[config.mk]
export PLATFORM = ihp-sg13g2
export DESIGN_NAME = fetch_queue_stage
export DESIGN_NICKNAME = d
export VERILOG_FILES = /design/src/rtl/fetch_queue_stage_pkg.sv /design/src/rtl/fetch_fifo.sv /design/src/rtl/fetch_queue_stage.sv
export SDC_FILE = /design/constraint.sdc
export NUM_CORES = 1
export LEC_CHECK = 0
export BUFFER_PORTS_ARGS = -buffer_cell sg13g2_buf_1
export CELL_PAD_IN_SITES_DETAIL_PLACEMENT = 0
export CELL_PAD_IN_SITES_GLOBAL_PLACEMENT = 1
export CORE_MARGIN = 22
export CORE_UTILIZATION = 35
export DETAILED_ROUTE_END_ITERATION = 12
export PLACE_DENSITY = 0.71
export SETUP_SLACK_MARGIN = 0.4
export SLEW_MARGIN = 20
export SYNTH_ARGS = -nofsm -noshare
export SYNTH_HDL_FRONTEND = slang
export SYNTH_SLANG_ARGS = --single-unit
[constraint.sdc]
create_clock -name clk -period 2.7 [get_ports clk]
set_clock_uncertainty 0.1 [all_clocks]
set_input_delay 0.405 -clock clk [delete_from_list [all_inputs] [get_ports clk]]
set_output_delay 0.405 -clock clk [all_outputs]
set_load 0.1 [all_outputs]
[src/rtl/fetch_queue_stage_pkg.sv]
// Shared types for the queued instruction fetch stage:
// queue entries {pc, inst} and outstanding-read tags {pc, epoch}.
package fetch_queue_stage_pkg;

  typedef struct packed {
    logic [31:0] pc;
    logic [31:0] inst;
  } fetch_entry_t;

  typedef struct packed {
    logic [31:0] pc;
    logic        epoch;
  } fetch_tag_t;

endpackage

[src/rtl/fetch_fifo.sv]
// Synchronous FIFO (DEPTH a power of two) with push, pop, one-cycle flush.
// Ports: push/din, pop/dout, flush, full, empty, count (0..DEPTH).
module fetch_fifo
  import fetch_queue_stage_pkg::*;
#(
  parameter int unsigned WIDTH = 64,
  parameter int unsigned DEPTH = 4
) (
  input  logic                     clk,
  input  logic                     rst_n,
  input  logic                     push,
  input  logic [WIDTH-1:0]         din,
  input  logic                     pop,
  input  logic                     flush,
  output logic [WIDTH-1:0]         dout,
  output logic                     full,
  output logic                     empty,
  output logic [$clog2(DEPTH):0]   count
);

  localparam int unsigned AW = $clog2(DEPTH);
  localparam logic [AW:0] ONE = 1;

  logic [WIDTH-1:0] mem [DEPTH];
  logic [AW:0]      wr_ptr;
  logic [AW:0]      rd_ptr;
  logic             do_push;
  logic             do_pop;

  assign do_push = push && !full && !flush;
  assign do_pop  = pop && !empty && !flush;

  // Extra pointer MSB tells full from empty.
  assign empty = wr_ptr == rd_ptr;
  assign full  = (wr_ptr[AW] != rd_ptr[AW]) &&
                 (wr_ptr[AW-1:0] == rd_ptr[AW-1:0]);
  assign count = wr_ptr - rd_ptr;
  assign dout  = mem[rd_ptr[AW-1:0]];

  always_ff @(posedge clk or negedge rst_n) begin
    if (!rst_n) begin
      wr_ptr <= '0;
      rd_ptr <= '0;
    end else if (flush) begin
      wr_ptr <= '0;
      rd_ptr <= '0;
    end else begin
      if (do_push) wr_ptr <= wr_ptr + ONE;
      if (do_pop)  rd_ptr <= rd_ptr + ONE;
    end
  end

  always_ff @(posedge clk) begin
    if (do_push) mem[wr_ptr[AW-1:0]] <= din;
  end

endmodule

[src/rtl/fetch_queue_stage.sv]
// Multi-outstanding instruction fetch with a QUEUE_DEPTH instruction queue
// and epoch-tagged redirect. Memory port: mem_start/ready/addr, mem_data(_valid).
// ID port: if_valid/reg_pc/inst/inst_id, if_stall_flg; redirect: branch_hazard/
// branch_target. Optional macro FETCH_BYPASS_EN: same-cycle response bypass.
module fetch_queue_stage
  import fetch_queue_stage_pkg::*;
#(
  parameter int unsigned QUEUE_DEPTH     = 4,
  parameter int unsigned MAX_OUTSTANDING = 2,
  parameter logic [31:0] RESET_VECTOR    = 32'h0000_0000
) (
  input  logic        clk,
  input  logic        rst_n,
  output logic        mem_start,
  input  logic        mem_ready,
  output logic [31:0] mem_addr,
  input  logic [31:0] mem_data,
  input  logic        mem_data_valid,
  output logic        if_valid,
  output logic [31:0] if_reg_pc,
  output logic [31:0] if_inst,
  output logic [63:0] if_inst_id,
  input  logic        if_stall_flg,
  input  logic        branch_hazard,
  input  logic [31:0] branch_target
);

  localparam int unsigned CW = $clog2(QUEUE_DEPTH) + 1;
  localparam logic [CW-1:0] MO = CW'(MAX_OUTSTANDING);
  localparam logic [CW:0]   QD = (CW + 1)'(QUEUE_DEPTH);

  fetch_entry_t q_din, q_dout, head;
  fetch_tag_t   t_din, t_dout;

  logic          q_push, q_pop, q_full, q_empty;
  logic          t_push, t_full, t_empty;
  logic [CW-1:0] q_count, t_count;
  logic [CW:0]   inflight;

  logic [31:0] fpc;
  logic        epoch;
  logic [63:0] inst_id;
  logic        rsp_live;
  logic        bypass;
  logic        deliver;

  // Credits use registered occupancy only; a pop frees room next cycle.
  assign inflight  = {1'b0, q_count} + {1'b0, t_count};
  assign mem_start = rst_n && !branch_hazard &&
                     !t_full && !q_full &&
                     (t_count < MO) && (inflight < QD);
  assign mem_addr  = fpc;

  assign t_push = mem_start && mem_ready;
  assign t_din  = '{pc: fpc, epoch: epoch};

  // A response without a tag (e.g. after reset) is ignored.
  assign rsp_live = mem_data_valid && !t_empty &&
                    (t_dout.epoch == epoch) && !branch_hazard;

`ifdef FETCH_BYPASS_EN
  assign bypass = rsp_live && q_empty;
`else
  assign bypass = 1'b0;
`endif

  assign head = bypass ? '{pc: t_dout.pc, inst: mem_data} : q_dout;

  assign if_valid   = (!q_empty || bypass) && !branch_hazard;
  assign if_reg_pc  = (q_empty && !bypass) ? '0 : head.pc;
  assign if_inst    = (q_empty && !bypass) ? '0 : head.inst;
  assign if_inst_id = inst_id;

  assign deliver = if_valid && !if_stall_flg;
  assign q_din   = '{pc: t_dout.pc, inst: mem_data};
  assign q_push  = rsp_live && !(bypass && deliver);
  assign q_pop   = deliver && !bypass;

  fetch_fifo #(
    .WIDTH ($bits(fetch_entry_t)),
    .DEPTH (QUEUE_DEPTH)
  ) u_queue (
    .clk   (clk),
    .rst_n (rst_n),
    .push  (q_push),
    .din   (q_din),
    .pop   (q_pop),
    .flush (branch_hazard),
    .dout  (q_dout),
    .full  (q_full),
    .empty (q_empty),
    .count (q_count)
  );

  // Tags survive a redirect so stale responses are consumed and dropped.
  fetch_fifo #(
    .WIDTH ($bits(fetch_tag_t)),
    .DEPTH (QUEUE_DEPTH)
  ) u_tags (
    .clk   (clk),
    .rst_n (rst_n),
    .push  (t_push),
    .din   (t_din),
    .pop   (mem_data_valid),
    .flush (1'b0),
    .dout  (t_dout),
    .full  (t_full),
    .empty (t_empty),
    .count (t_count)
  );

  always_ff @(posedge clk or negedge rst_n) begin
    if (!rst_n) begin
      fpc     <= RESET_VECTOR;
      epoch   <= 1'b0;
      inst_id <= '0;
    end else if (branch_hazard) begin
      fpc     <= branch_target;
      epoch   <= ~epoch;
    end else begin
      if (t_push)  fpc     <= fpc + 32'd4;
      if (deliver) inst_id <= inst_id + 64'd1;
    end
  end

endmodule
# Word-level counts from Yosys, hierarchy flattened
# Memories as Yosys holds them, arrays and structs flattened.
# Index checks and enable logic that the tools add are counted.
[op_classes]
n_addsub = 9
magnitude_cmp = 2
n_eq_ne = 7
muxes = 12
bitwise = 2
n_reduce_logical = 28
[op_table]
columns = ["cell", "count"]
rows = [
  ["$mux W32", 4],
  ["$add A64 B1 Y64 const B", 1],
  ["$add A32 B3 Y32 const B", 1],
  ["$logic_and A1 B1 Y1", 18],
  ["$add A3 B1 Y3 const B", 4],
  ["$mux W3", 4],
  ["$eq A3 B3 Y1", 2],
  ["$logic_not A1 Y1", 6],
  ["$reduce_bool A2 Y1", 3],
  ["$sub A3 B3 Y3", 2],
  ["$add A3 B3 Y4", 1],
  ["$eq A2 B2 Y1", 2],
  ["$lt A4 B3 Y1 const B", 1],
  ["$mux W1", 4],
  ["$lt A3 B2 Y1 const B", 1],
  ["$ne A1 B1 Y1", 2],
  ["$not A1 Y1", 2],
  ["$reduce_and A2 Y1", 1],
  ["$eq A1 B1 Y1", 1],
]
[totals]
register_bits = 109
ramBits = 388
in_bits = 70
output_inout_bits = 162
word_cells = 69
mem_count = 2
[memory_table]
columns = ["memory", "depth", "word_bits", "rd", "rd_clocked_by_memory_dff", "wr", "line", "rtl"]
rows = [
  ["u_queue.mem", 4, 64, 1, 0, 1, "fetch_fifo.sv:24", "logic [WIDTH-1:0] mem [DEPTH];"],
  ["u_tags.mem", 4, 33, 1, 0, 1, "fetch_fifo.sv:24", ""],
]

# Longest topological paths before layout
# Gate-level depths: netlist of run 1.
[logic_depth]
depth_word = 11
ltp_mapped = 11
depth_no_buf = 6

# Cells and area by module
# A second synthesis of run 1 with hierarchy kept.
[unflattened]
cells_unflattened = 1664
area_unflattened_um2 = 42828.5
[modules_own_cells]
columns = ["mod", "n_inst", "cells_per_inst", "area_each_um2", "seq_area_each_um2"]
rows = [
  ["fetch_fifo at u_queue", 1, 685, 21471.6, 12835.1],
  ["fetch_fifo at u_tags", 1, 386, 11519.6, 6760.5],
  ["fetch_queue_stage", 1, 593, 9837.3, 4751.9],
]

# Worst setup path after synthesis of run 1
# No wires, ideal clock.
[synth_timing]
kind = "input-to-output"
startpoint = "input branch_hazard"
endpoint = "output if_valid"
arrival_time_ps = 1556
required_time_ps = 2195
path_slack_ps = 639
path_stages = 5
n_path_buf = 4
cell_sequence = "buf_1 buf_1 buf_1 buf_1 nor2_1"
[synth_via]
elab_chain_cells = 2
[synth_lines]
columns = ["element", "line", "rtl"]
rows = [
  ["from (decl)", "fetch_queue_stage.sv:24", "input logic branch_hazard,"],
  ["$logic_not A1 Y1", "fetch_queue_stage.sv:69", "assign if_valid = (!q_empty || bypass) && !branch_hazard;"],
  ["$logic_and A1 B1 Y1", "fetch_queue_stage.sv:69", ""],
  ["to (decl)", "fetch_queue_stage.sv:19", "output logic if_valid,"],
]
# No other way between the ends.

# Final worst setup path of run 1
[layout_timing]
startpoint = "register u_queue.rd_ptr[1]"
endpoint = "memory u_tags.mem[3][8] (netlist name)"
[layout_via]
elab_chain_cells = 10
elab_cells_between_ends = 13
classes_between = "2 x add/sub; 1 x order compare; 1 x eq/ne; 2 x mux; 7 x reduce/logical"
[layout_lines]
columns = ["element", "line", "rtl"]
rows = [
  ["from (decl)", "fetch_fifo.sv:26", "logic [AW:0] rd_ptr;"],
  ["from (signal assigned)", "fetch_fifo.sv:49", "if (do_pop) rd_ptr <= rd_ptr + ONE;"],
  ["branches (longest 5 deep; another with $add A3 B3 Y4)", "-", ""],
  ["$logic_and A1 B1 Y1 *", "fetch_queue_stage.sv:51", "(t_count < MO) && (inflight < QD);"],
  ["$logic_and A1 B1 Y1 *", "fetch_queue_stage.sv:54", "assign t_push = mem_start && mem_ready;"],
  ["$logic_and A1 B1 Y1 *", "fetch_fifo.sv:30", "assign do_push = push && !full && !flush;"],
  ["$mux W1 *", "fetch_fifo.sv:54", "if (do_push) mem[wr_ptr[AW-1:0]] <= din;"],
  ["$mux W1 (not written as such) *", "fetch_fifo.sv:54", ""],
  ["to (decl)", "fetch_fifo.sv:24", ""],
]
# Every way passes the cells marked *.

==> results_dict.tcl, run 1 <==
set metrics [dict create \
    max_slew_margin_pct 79.83 \
    drv_slew 0 \
    cpMostUsedCell "mux2_1" \
    track_usage_pct 6.866 \
    fillCellCount 6850 \
    total_power_uw 27130 \
    wl_metal3_um 40450 \
    cts_tree "built" \
    hp-start "branch_target[12]" \
    drt_pass1_iterations 4 \
    cp-start-kind "flop" \
    crit_required_ns 2.80 \
    yosysWarnings 1 \
    status "finished with violations" \
    grt-ovfl-total 0 \
    via_per_inst 5.854 \
    diodes 0 \
    htreeDepth 4 \
    fin_setup_tns_ns 0 \
    utilization_pct 43.02 \
    final_nets 2457 \
    grt_first_pass_wirelength_um 121600 \
    metal4_usage_pct 0 \
    routabilityCongestion 0.5451 \
    dp_hpwl_um 63020 \
    clock-root-buffer "buf_16" \
    rsz0062_at_grt "false" \
    cp_data_arrival_time_ns 2.29 \
    synthCells 1682 \
    grt_start_max_net_pins 17 \
    fin_crit_ns 2.184 \
    clock.fmax_mhz 457.8 \
    vias 13980 \
    drt_iter0_drc 460 \
    area_delta_synth_final_pct 21.30 \
    crit_type "flop to flop" \
    cts_sinks 497 \
    antenna_left 0 \
    wl_metal2_um 40780 \
    start_util_pct 35.47 \
    grt_util_metal3_pct 12.33 \
    hold_ws_ns 0.1539 \
    grt.busiest_layer "Metal2" \
    worstRegToRegCells 9 \
    cap_violations 0 \
    drive_above_1_share_pct 9.045 \
    worstMarginPinSlew_ns 0.5057 \
    ys_seq_elements 497 \
    drv_fanout 1 \
    clk_pin_slew_ns 0.02 \
    die-area_mm2 0.1539 \
    grt_use_metal2_pct 15.38 \
    p_per_area_mw_per_mm2 526.8 \
    numCtsBuffers 80 \
    clk_latency_ns 0.33 \
    tap_cells 0 \
    rrSetupSlack_ns 0.52 \
    violations "max-fanout violations" \
    crit_fanout 8 \
    fin_crit_sh_pct 80.90 \
    grt_pass1_vias 15790 \
    rr_endpoint "u_tags.mem[3][8]$_DFFE_PP_" \
    placed_cell_area_mm2 0.04761 \
    endpoint_kind "flop" \
    hold_violations 0 \
    antenna_found_initial 0 \
    die_h_um 392.3 \
    rr_startpoint "u_queue.rd_ptr[1]$_DFFE_PN0P_" \
    crit_path_top_delay_cell "a221oi_1" \
    fin_area_mm2 0.05150 \
    row_count 91 \
    synth.distinct_cells 34 \
    hold_class "input port to flop" \
    metal4_length_um 381 \
    synth.yosys.seq_area_share_pct 57.34 \
    wl_per_cell_um 34.18 \
    core-area_mm2 0.1197 \
    max_stage_delay_ns 0.26 \
    whs_endpoint "mem_addr[12]$_DFFE_PN0P_" \
    synthesis.area_mm2 0.04246 \
    ir_worst_vdd_mv 9.007 \
    die_w_um 392.3 \
    path_cells "xnor2_1 > mux2_1 > a221oi_1 > nand4_1 > buf_1 > nor3_2 > buf_4 > buf_2 > mux2_1" \
    io_pins 232 \
    post_synth.cell_area_avg_um2 25.24 \
    finalSetupViolCount 0 \
    io_buffers 231 \
    detail_route.wirelength_um 81620 \
    clockBufferDepth 3 \
    drc 0 \
    p_leak_uw 4.629 \
    hold_depth 3 \
]
==> cells in the mapped netlist (all sizes together) <==
cell type / count / area, um2
nand3: 49 / 444.5
nand2: 52 / 377.4
or4: 3 / 43.55
mux4: 97 / 3696
and3: 9 / 114.3
nand3b: 5 / 63.50
buf: 175 / 1934
nor4: 15 / 206.8
nand2b: 10 / 90.72
nor3: 21 / 219.5
nor2: 28 / 203.2
and2: 72 / 653.2
dfrbpq: 497 / 24350
tiehi: 1 / 7.258
a21oi: 7 / 63.50
or2: 1 / 9.072
a221oi: 1 / 14.52
and4: 10 / 145.2
or3: 10 / 127.0
xor2: 33 / 479.0
inv: 29 / 157.9
xnor2: 58 / 841.9
nand4: 37 / 402.8
mux2: 395 / 7167
a22oi: 19 / 206.1
o21ai: 23 / 208.7
a21o: 2 / 25.40
nor2b: 23 / 208.7
==> per-stage QoR <==
stage                     worst slack [ns]  std cells
after global routing                0.3923       2388
after global placement              0.3112       2300
after detailed placement            0.3258       2300
after CTS                           0.4000       2386
final                               0.5158       2388
after floorplan                     0.6388       2069
==> final cells by class <==
| type | count | area [um2] | share of cell area (%) |
|---|---|---|---|
| sequential | 497 | 24350 | 47.28 |
| inverter | 29 | 157.9 | 0.3065 |
| tie | 388 | 2816 | 5.468 |
| clock buffer | 82 | 3720 | 7.222 |
| multi-input combinational | 980 | 16020 | 31.10 |
| clock inverter | 1 | 5.443 | 0.01057 |
| timing repair buffer | 411 | 4436 | 8.614 |
==> cell usage in the layout (no fill, tap or decap) <==
cell / synthesis / routed
nor2_1: 28 / 28
nor3_2: 4 / 4
nand3b_1: 5 / 5
and4_1: 10 / 10
buf_1: 91 / 289
tiehi: 1 / 388
nand2b_1: 10 / 10
nand3_1: 49 / 49
buf_8: 15 / 70
o21ai_1: 23 / 23
nor4_1: 11 / 11
nor4_2: 4 / 4
or4_1: 3 / 3
xnor2_1: 58 / 58
buf_2: 32 / 35
buf_4: 34 / 13
nand4_1: 37 / 37
and3_1: 9 / 9
a21oi_1: 7 / 7
nor2b_1: 23 / 23
a22oi_1: 19 / 19
inv_1: 29 / 30
xor2_1: 33 / 33
mux4_1: 97 / 97
a21o_1: 2 / 2
and2_2: 0 / 2
buf_16: 3 / 86
and2_1: 72 / 70
or2_1: 1 / 1
or3_1: 10 / 10
dfrbpq_1: 497 / 495
dfrbpq_2: 0 / 2
nand2_1: 52 / 52
mux2_1: 395 / 395
a221oi_1: 1 / 1
nor3_1: 17 / 17
==> critical path: cells and delay by family (launching register included) <==
kind	cells	cell delay, ns
compound gates	1	0.26
xor+xnor	1	0.18
buf+inv	3	0.51
flops	1	0.22
mux	2	0.44
simple gates	2	0.33
==> cells by family (layout without fill, tap and decap cells) <==
group / Yosys count / after routing / synth area share, %
flops: 497 / 497 / 57.34
mux: 492 / 492 / 25.58
compound gates: 52 / 52 / 1.220
xor+xnor: 91 / 91 / 3.111
buf+inv: 204 / 523 / 4.927
simple gates: 345 / 345 / 7.795
other cells: 1 / 388 / 0.01709
==> sequential cells by signal (all words and copies together), names as in the netlist <==
name,count
u_queue.rd_ptr,3
u_tags.rd_ptr,3
u_queue.wr_ptr,3
u_tags.mem,132
u_queue.mem,256
epoch,1
mem_addr,32
if_inst_id,64
u_tags.wr_ptr,3
==> layer usage <==
metal   part of all wire, %  up-vias
Metal1                    -     7525
Metal2                   50     6379
Metal4                 0.47        0
Metal5                    0        -
Metal3                   50       75
==> what timing repair did <==
action,CTS,global route
pin swaps,2,3
setup endpoints to repair,94,179
hold buffers,0,0
setup buffers,3,2
gates resized for setup,21,13
==> worst max-delay path by stage <==
stage | end | from | slack [ns]
after detailed placement | if_reg_pc[0] | u_queue.rd_ptr[1]$_DFFE_PN0P_ | 0.33
after global routing | if_reg_pc[7] | u_queue.rd_ptr[1]$_DFFE_PN0P_ | 0.39
final | u_tags.mem[3][8]$_DFFE_PP_ | u_queue.rd_ptr[1]$_DFFE_PN0P_ | 0.52
after floorplan | if_valid | branch_hazard | 0.64
after global placement | u_tags.mem[2][10]$_DFFE_PP_ | rst_n | 0.31
after CTS | u_queue.mem[3][2]$_DFFE_PP_ | u_tags.rd_ptr[1]$_DFFE_PN0P_ | 0.40
==> power by group <==
| part | switching, uW | internal, uW |
|---|---|---|
| Clock | 2210 | 4410 |
| Combinational | 3620 | 3620 |
| Sequential | 718 | 12500 |
| Total | 6550 | 20600 |
No activity file was read; power rests on OpenSTA's default activity.
==> run 2: changes to the inputs <==
ABC_AREA = 1   (was not set)
PLACE_DENSITY = 0.77   (was 0.71)
clock period = 1.8 ns   (was 2.7 ns; I/O delays follow)
==> run 2 against run 1 <==
  * The run ends with max-fanout violations, negative setup slack unresolved
  * Global-route usage grew 0.97 points
  * Clock power grew 52%
  * Flip-flop and latch count is the same
  * Combinational power grew 100%
  * Largest cell class unchanged
  * Largest power group unchanged
  * Highest routed layer is now Metal5
==> results_dict.tcl, run 2 <==
set metrics [dict create \
    area_delta_synth_final_pct 48.41 \
    crit_required_ns 1.90 \
    cp-start-kind "flop" \
    metal4_length_um 1431 \
    clockBufferDepth 3 \
    setup_ws_ns -0.6131 \
    yosysWarnings 1 \
    yosys-top-cells-area "dfrbpq_1, o21ai_1, nand2_1, a21oi_1, buf_1" \
    fin_crit_sh_pct 134.1 \
    clock-root-buffer "buf_16" \
    utilization_pct 52.12 \
    hold_violations 0 \
    layout_common_cells "buf_1, o21ai_1, dfrbpq_1, tiehi, nand2_1" \
    drv_fanout 1 \
    netlist.area_leader.share_pct 57.21 \
    grt-ovfl-total 0 \
    p_leak_uw 4.199 \
    die_h_um 392.7 \
    ir_worst_vdd_mv 15.84 \
    track_usage_pct 7.841 \
    cp_data_arrival_time_ns 2.51 \
    hold_class "input port to flop" \
    drc 0 \
    drv_slew 0 \
    fin_area_mm2 0.06316 \
    row_count 92 \
    io_buffers 231 \
    cap_violations 0 \
    drt_iter0_drc 846 \
    status "finished with violations" \
    tap_cells 0 \
    dp_hpwl_um 69800 \
    synthesis.area_mm2 0.04256 \
    die_w_um 392.7 \
    routabilityCongestion 0.5130 \
    p_per_area_mw_per_mm2 715.3 \
    antenna_left 0 \
    core-area_mm2 0.1212 \
    start_util_pct 35.12 \
    synth.distinct_cells 34 \
    cts_tree "built" \
    yosys.cell_count.top_type "dfrbpq_1" \
    antenna_found_initial 0 \
    largest_register_ffs 256 \
    crit_type "flop to flop" \
    clock.fmax_mhz 414.4 \
    drt_pass1_iterations 5 \
    worstMarginPinSlew_ns 0.4614 \
    post_synth.cell_area_avg_um2 16.50 \
    cts_sinks 497 \
    fin_setup_tns_ns -23.39 \
    clk_pin_slew_ns 0.03 \
    io_pins 232 \
    wl_metal2_um 50980 \
    crit_fanout 4 \
    mostFrequentLayoutCell "buf_1" \
    finalSetupViolCount 214 \
    numCtsBuffers 80 \
    synth_flop_cell "dfrbpq_1" \
    clk_latency_ns 0.33 \
    violations "max-fanout violations, negative setup slack" \
    diodes 0 \
    placed_cell_area_mm2 0.05169 \
    grt_start_max_net_pins 17 \
    synth.yosys.seq_area_share_pct 57.21 \
    vias 19970 \
    drive_above_1_share_pct 22.92 \
    grt_first_pass_wirelength_um 143000 \
    via_per_inst 5.334 \
    final_nets 3813 \
    rsz0062_at_grt "true" \
    detail_route.wirelength_um 95700 \
    yosys.area.top_type "dfrbpq_1" \
    grt_pass1_vias 20920 \
    max_slew_margin_pct 81.60 \
    ys_seq_elements 497 \
    synth.top_cells.by_count "dfrbpq_1, o21ai_1, nand2_1, a21oi_1, buf_1" \
    die-area_mm2 0.1542 \
    fin_crit_ns 2.413 \
    synthCells 2579 \
    htreeDepth 4 \
    endpoint_kind "flop" \
    wl_per_cell_um 25.56 \
    wl_metal3_um 43290 \
]
-- run 2: cell types whose count changed after synthesis, sizes merged, moves of 14 or more --
cell and change:
o21ai +437, nand4 -22, nand2 +307, buf +63, and2 -71, mux2 -331
a21oi +236, nor2 +113, nor2b -14, a22oi +36, nand2b +60, nand3 +33
mux4 -97, inv +187
-- run 2: area by class of cell --
class | count | area (um2)
Fill cell | 6519 | 58030
Sequential cell | 497 | 24430
Multi-Input combinational cell | 1627 | 16570
Timing Repair Buffer | 933 | 14390
Clock buffer | 82 | 3720
Tie cell | 388 | 2816
Inverter | 216 | 1234
Clock inverter | 1 | 5.443
-- run 2: per-stage QoR --
stage	setup slack, ns	cells	hold slack [ns]	power (uW)
2_1_floorplan	-0.7250	2966	0.1637	29180
3_3_place_gp	-0.4424	3379	0.1735	32460
3_5_place_dp	-0.5303	3379	0.1788	32670
4_1_cts	-0.4428	3660	0.0001994	44220
5_1_grt	-0.7615	3744	0.01327	47120
6_report	-0.6131	3744	0.04537	45180
-- run 2: per-layer routing --
layer   vias up  global-route usage (%)  part of all wire, %
Metal1    10900                       -                    -
Metal3      246                   13.49                   45
Metal2     8821                   18.26                   53
Metal5        -                       0               0.0063
Metal4        4                 0.05728                  1.5
-- run 2: power breakdown --
| part | internal [uW] | switching [uW] |
|---|---|---|
| Sequential | 19400 | 1110 |
| Combinational | 6270 | 8330 |
| Clock | 6620 | 3430 |
| Total | 32300 | 12900 |
-- run 2: final timing paths --
kind                                                    start                          end  slack (ns)  cells after the start
min in group asynchronous                               rst_n   if_inst_id[47]$_DFFE_PN0P_        0.37                      3
max in group asynchronous                               rst_n   if_inst_id[57]$_DFFE_PN0P_        0.64                      6
worst max register to register  u_queue.rd_ptr[1]$_DFFE_PN0P_    if_inst_id[3]$_DFFE_PN0P_       -0.61                     26
worst min register to register     if_inst_id[62]$_DFFE_PN0P_   if_inst_id[62]$_DFFE_PN0P_        0.18                      1
worst max-delay path            u_queue.rd_ptr[1]$_DFFE_PN0P_    if_inst_id[3]$_DFFE_PN0P_       -0.61                     26
worst min-delay path                              mem_data[3]  u_queue.mem[2][3]$_DFFE_PP_        0.05                      3
-- run 2: kinds of logic after synthesis --
logic type      Yosys count  share of synthesized area, %
xor+xnor                 84                         2.865
flops                   497                         57.21
mux                      64                         2.729
compound gates          759                         16.43
simple gates            720                         13.60
other cells               1                       0.01705
buf+inv                 454                         7.150
-- run 2: timing repair --
| item | CTS | global route |
|---|---|---|
| endpoints found under the hold margin | 46 | 0 |
| setup buffers | 153 | 84 |
| pin swaps | 50 | 72 |
| resized for setup | 278 | 331 |
| hold buffers | 45 | 0 |
| endpoints found under the setup margin | 580 | 607 |
-- run 2: critical path, stage by stage (launching register included) --
cell and delay (ns):
dfrbpq_2 0.19, xor2_1 0.14, a21oi_2 0.05, o21ai_1 0.08
nor2b_2 0.08, nor3_2 0.10, buf_8 0.10, nand2b_2 0.05
nor2_2 0.08, buf_1 0.09, buf_1 0.07, buf_1 0.07
buf_1 0.07, buf_1 0.07, buf_1 0.07, buf_1 0.07
buf_1 0.08, buf_2 0.09, buf_2 0.07, buf_2 0.07
buf_2 0.07, buf_2 0.07, buf_2 0.07, buf_1 0.06
buf_1 0.07, buf_2 0.08, xor2_1 0.09
==> run 3: changes to the inputs <==
CORE_UTILIZATION = 43   (was 35)
PLACE_DENSITY = 0.89   (was 0.77)
==> run 3 against run 2 <==
  * The run still ends with max-fanout violations, negative setup slack unresolved
  * Critical path type unchanged
  * Via count increased by 7.1%
  * Fmax decreased by 2.4%
  * Count of clock-buffer cells in the layout unchanged
  * Sequential share of layout area decreased by 1.8 points
  * Largest cell class unchanged
  * Largest power group unchanged
  * Sequential power about the same
  * Core utilization increased by 15 points
  * Combinational power increased by 8%
  * Design area increased by 4.7%
  * Clock power about the same
  * Routed wire length increased by 9.7%
  * Critical endpoint is now mem_addr[19]$_DFFE_PN0P_
  * Flip-flop and latch count unchanged
  * Non-clock buffer count increased by 44
==> results_dict.tcl, run 3 (same netlist as run 2, synthesis figures left out) <==
set metrics [dict create \
    diodes 0 \
    vias 21390 \
    drt_pass1_iterations 5 \
    via_per_inst 5.648 \
    cts_tree "built" \
    rsz0062_at_grt "true" \
    clk_pin_slew_ns 0.02 \
    wl_per_cell_um 27.72 \
    mostFrequentLayoutCell "buf_1" \
    track_usage_pct 9.632 \
    cap_violations 0 \
    rr_endpoint "mem_addr[19]$_DFFE_PN0P_" \
    p_sw_uw 13540 \
    internal_power_uw 32910 \
    die_w_um 358.6 \
    crit_fanout 2 \
    die-area_mm2 0.1286 \
    drt_iter0_drc 1096 \
    die_h_um 358.6 \
    drv_fanout 1 \
    p_leak_uw 2.757 \
    grt-ovfl-total 0 \
    rrSetupSlack_ns -0.67 \
    tap_cells 0 \
    crit_path_top_delay_cell "dfrbpq_2" \
    hold_class "input port to flop" \
    start_util_pct 43.15 \
    grt_first_pass_wirelength_um 146400 \
    layout_common_cells "buf_1, o21ai_1, dfrbpq_1, tiehi, buf_16" \
    clock.fmax_mhz 404.5 \
    status "finished with violations" \
    drv_slew 0 \
    drc 0 \
    grt_start_max_net_pins 17 \
    htreeDepth 4 \
    max_slew_margin_pct 79.37 \
    pwr-share-comb_pct 33.9 \
    startpoint "mem_addr[2]$_DFFE_PN0P_" \
    largest_register_ffs 256 \
    antenna_left 0 \
    clock-root-buffer "buf_16" \
    max_stage_delay_ns 0.19 \
    violations "max-fanout violations, negative setup slack" \
    cp_data_arrival_time_ns 2.58 \
    io_buffers 231 \
    fin_setup_tns_ns -39.80 \
    dp_hpwl_um 68680 \
    fin_crit_sh_pct 137.3 \
    rr_startpoint "mem_addr[2]$_DFFE_PN0P_" \
    clockBufferDepth 3 \
    ir_worst_vdd_mv 13.81 \
    crit_required_ns 1.91 \
    clockPowerShare_pct 21.6 \
    fin_crit_ns 2.472 \
    cpLargestDelayFamily "simple AND/OR/NAND/NOR gates" \
    antenna_found_initial 0 \
    routabilityCongestion 0.5499 \
    clk_latency_ns 0.33 \
    crit_buf_inv 11 \
    grt_pass1_vias 21150 \
    endpoint_kind "flop" \
    cpMostUsedCell "buf_2" \
    seqPwrFrac_pct 44.4 \
    setup_ws_ns -0.6722 \
    detail_route.wirelength_um 105000 \
    finalSetupViolCount 294 \
    drive_above_1_share_pct 26.80 \
    area_delta_synth_final_pct 55.45 \
    core-area_mm2 0.09864 \
    crit_type "flop to flop" \
    p_sw_share_pct 29.15 \
    final_nets 3857 \
    numCtsBuffers 80 \
    io_pins 232 \
    cp-start-kind "flop" \
    p_per_area_mw_per_mm2 702.1 \
    worstRegToRegCells 21 \
    row_count 83 \
    worstMarginPinSlew_ns 0.5173 \
    cp_num_cells 21 \
    crit_end "mem_addr[19]$_DFFE_PN0P_" \
    cts_sinks 497 \
    hold_violations 0 \
    hold_ws_ns 0.03763 \
    utilization_pct 67.07 \
    path_cells "nand3_1 > nor3_2 > nand4_1 > nor3_2 > nand4_1 > nor3_2 > buf_1 > buf_1 > buf_1 > buf_1 > buf_2 > buf_2 > buf_2 > buf_2 > buf_2 > buf_1 > buf_2 > nand2_2 > o21ai_1 > nand3_1 > nand2_1" \
]
-- run 3: cell types whose count changed in the layout (fill, tap and decap cells not counted), sizes merged --
cell,delta
buf,+39
dlygate4sd3,+5
-- run 3: metrics by stage --
stage | std cells | cell area [um2] | power, uW | worst slack, ns
floorplan | 2966 | 48370 | 29180 | -0.7250
global placement | 3385 | 51510 | 32240 | -0.4294
detailed placement | 3385 | 51510 | 32500 | -0.5013
CTS | 3698 | 60640 | 44260 | -0.3251
global route | 3788 | 66160 | 48150 | -0.8003
finish | 3788 | 66160 | 46450 | -0.6722
-- run 3: worst min-delay path by stage --
stage | from | endpoint | cells after the start
after floorplan | u_tags.rd_ptr[2]$_DFFE_PN0P_ | u_tags.rd_ptr[2]$_DFFE_PN0P_ | 1
after global placement | if_inst_id[25]$_DFFE_PN0P_ | if_inst_id[25]$_DFFE_PN0P_ | 1
after detailed placement | if_inst_id[19]$_DFFE_PN0P_ | if_inst_id[19]$_DFFE_PN0P_ | 1
after CTS | branch_target[12] | mem_addr[12]$_DFFE_PN0P_ | 3
after global routing | branch_target[2] | mem_addr[2]$_DFFE_PN0P_ | 3
final | mem_data[29] | u_queue.mem[2][29]$_DFFE_PP_ | 3
-- run 3: final cells by class --
type	instances	area [um2]
clock inverters	1	5.443
multi-input cells	1627	16880
flip-flops and latches	497	24430
fillers	4181	32480
repair buffers	977	17050
clock buffers	82	3720
tie cells	388	2816
inverters	216	1263
-- run 3: repair_timing --
action                                  CTS  global route
pin swaps                                59            67
hold endpoints to repair                 49             1
endpoints found under the setup margin  564           595
hold buffers                             49             1
resized for setup                       379           543
setup buffers                           181            89
-- run 3: layer usage --
layer / up-vias / routed length, um / GRT usage [%]
Metal5: - / 12 / 0
Metal4: 2 / 2806 / 0.03640
Metal3: 541 / 46780 / 16.52
Metal2: 9854 / 55400 / 22.53
Metal1: 11000 / - / -
-- run 3: power groups by stage --
stage	Combinational, uW	Sequential, uW	Clock (uW)
after global routing	16800	20900	10500
after global placement	11800	20500	0
after floorplan	8100	21100	0
after CTS	13700	20500	10100
final	15800	20600	10000
after detailed placement	11900	20600	0
-- run 3: tightest hold or removal path: stages --
cell and delay [ns]:
buf_1 0.07, nand2_2 0.04, o21ai_1 0.04
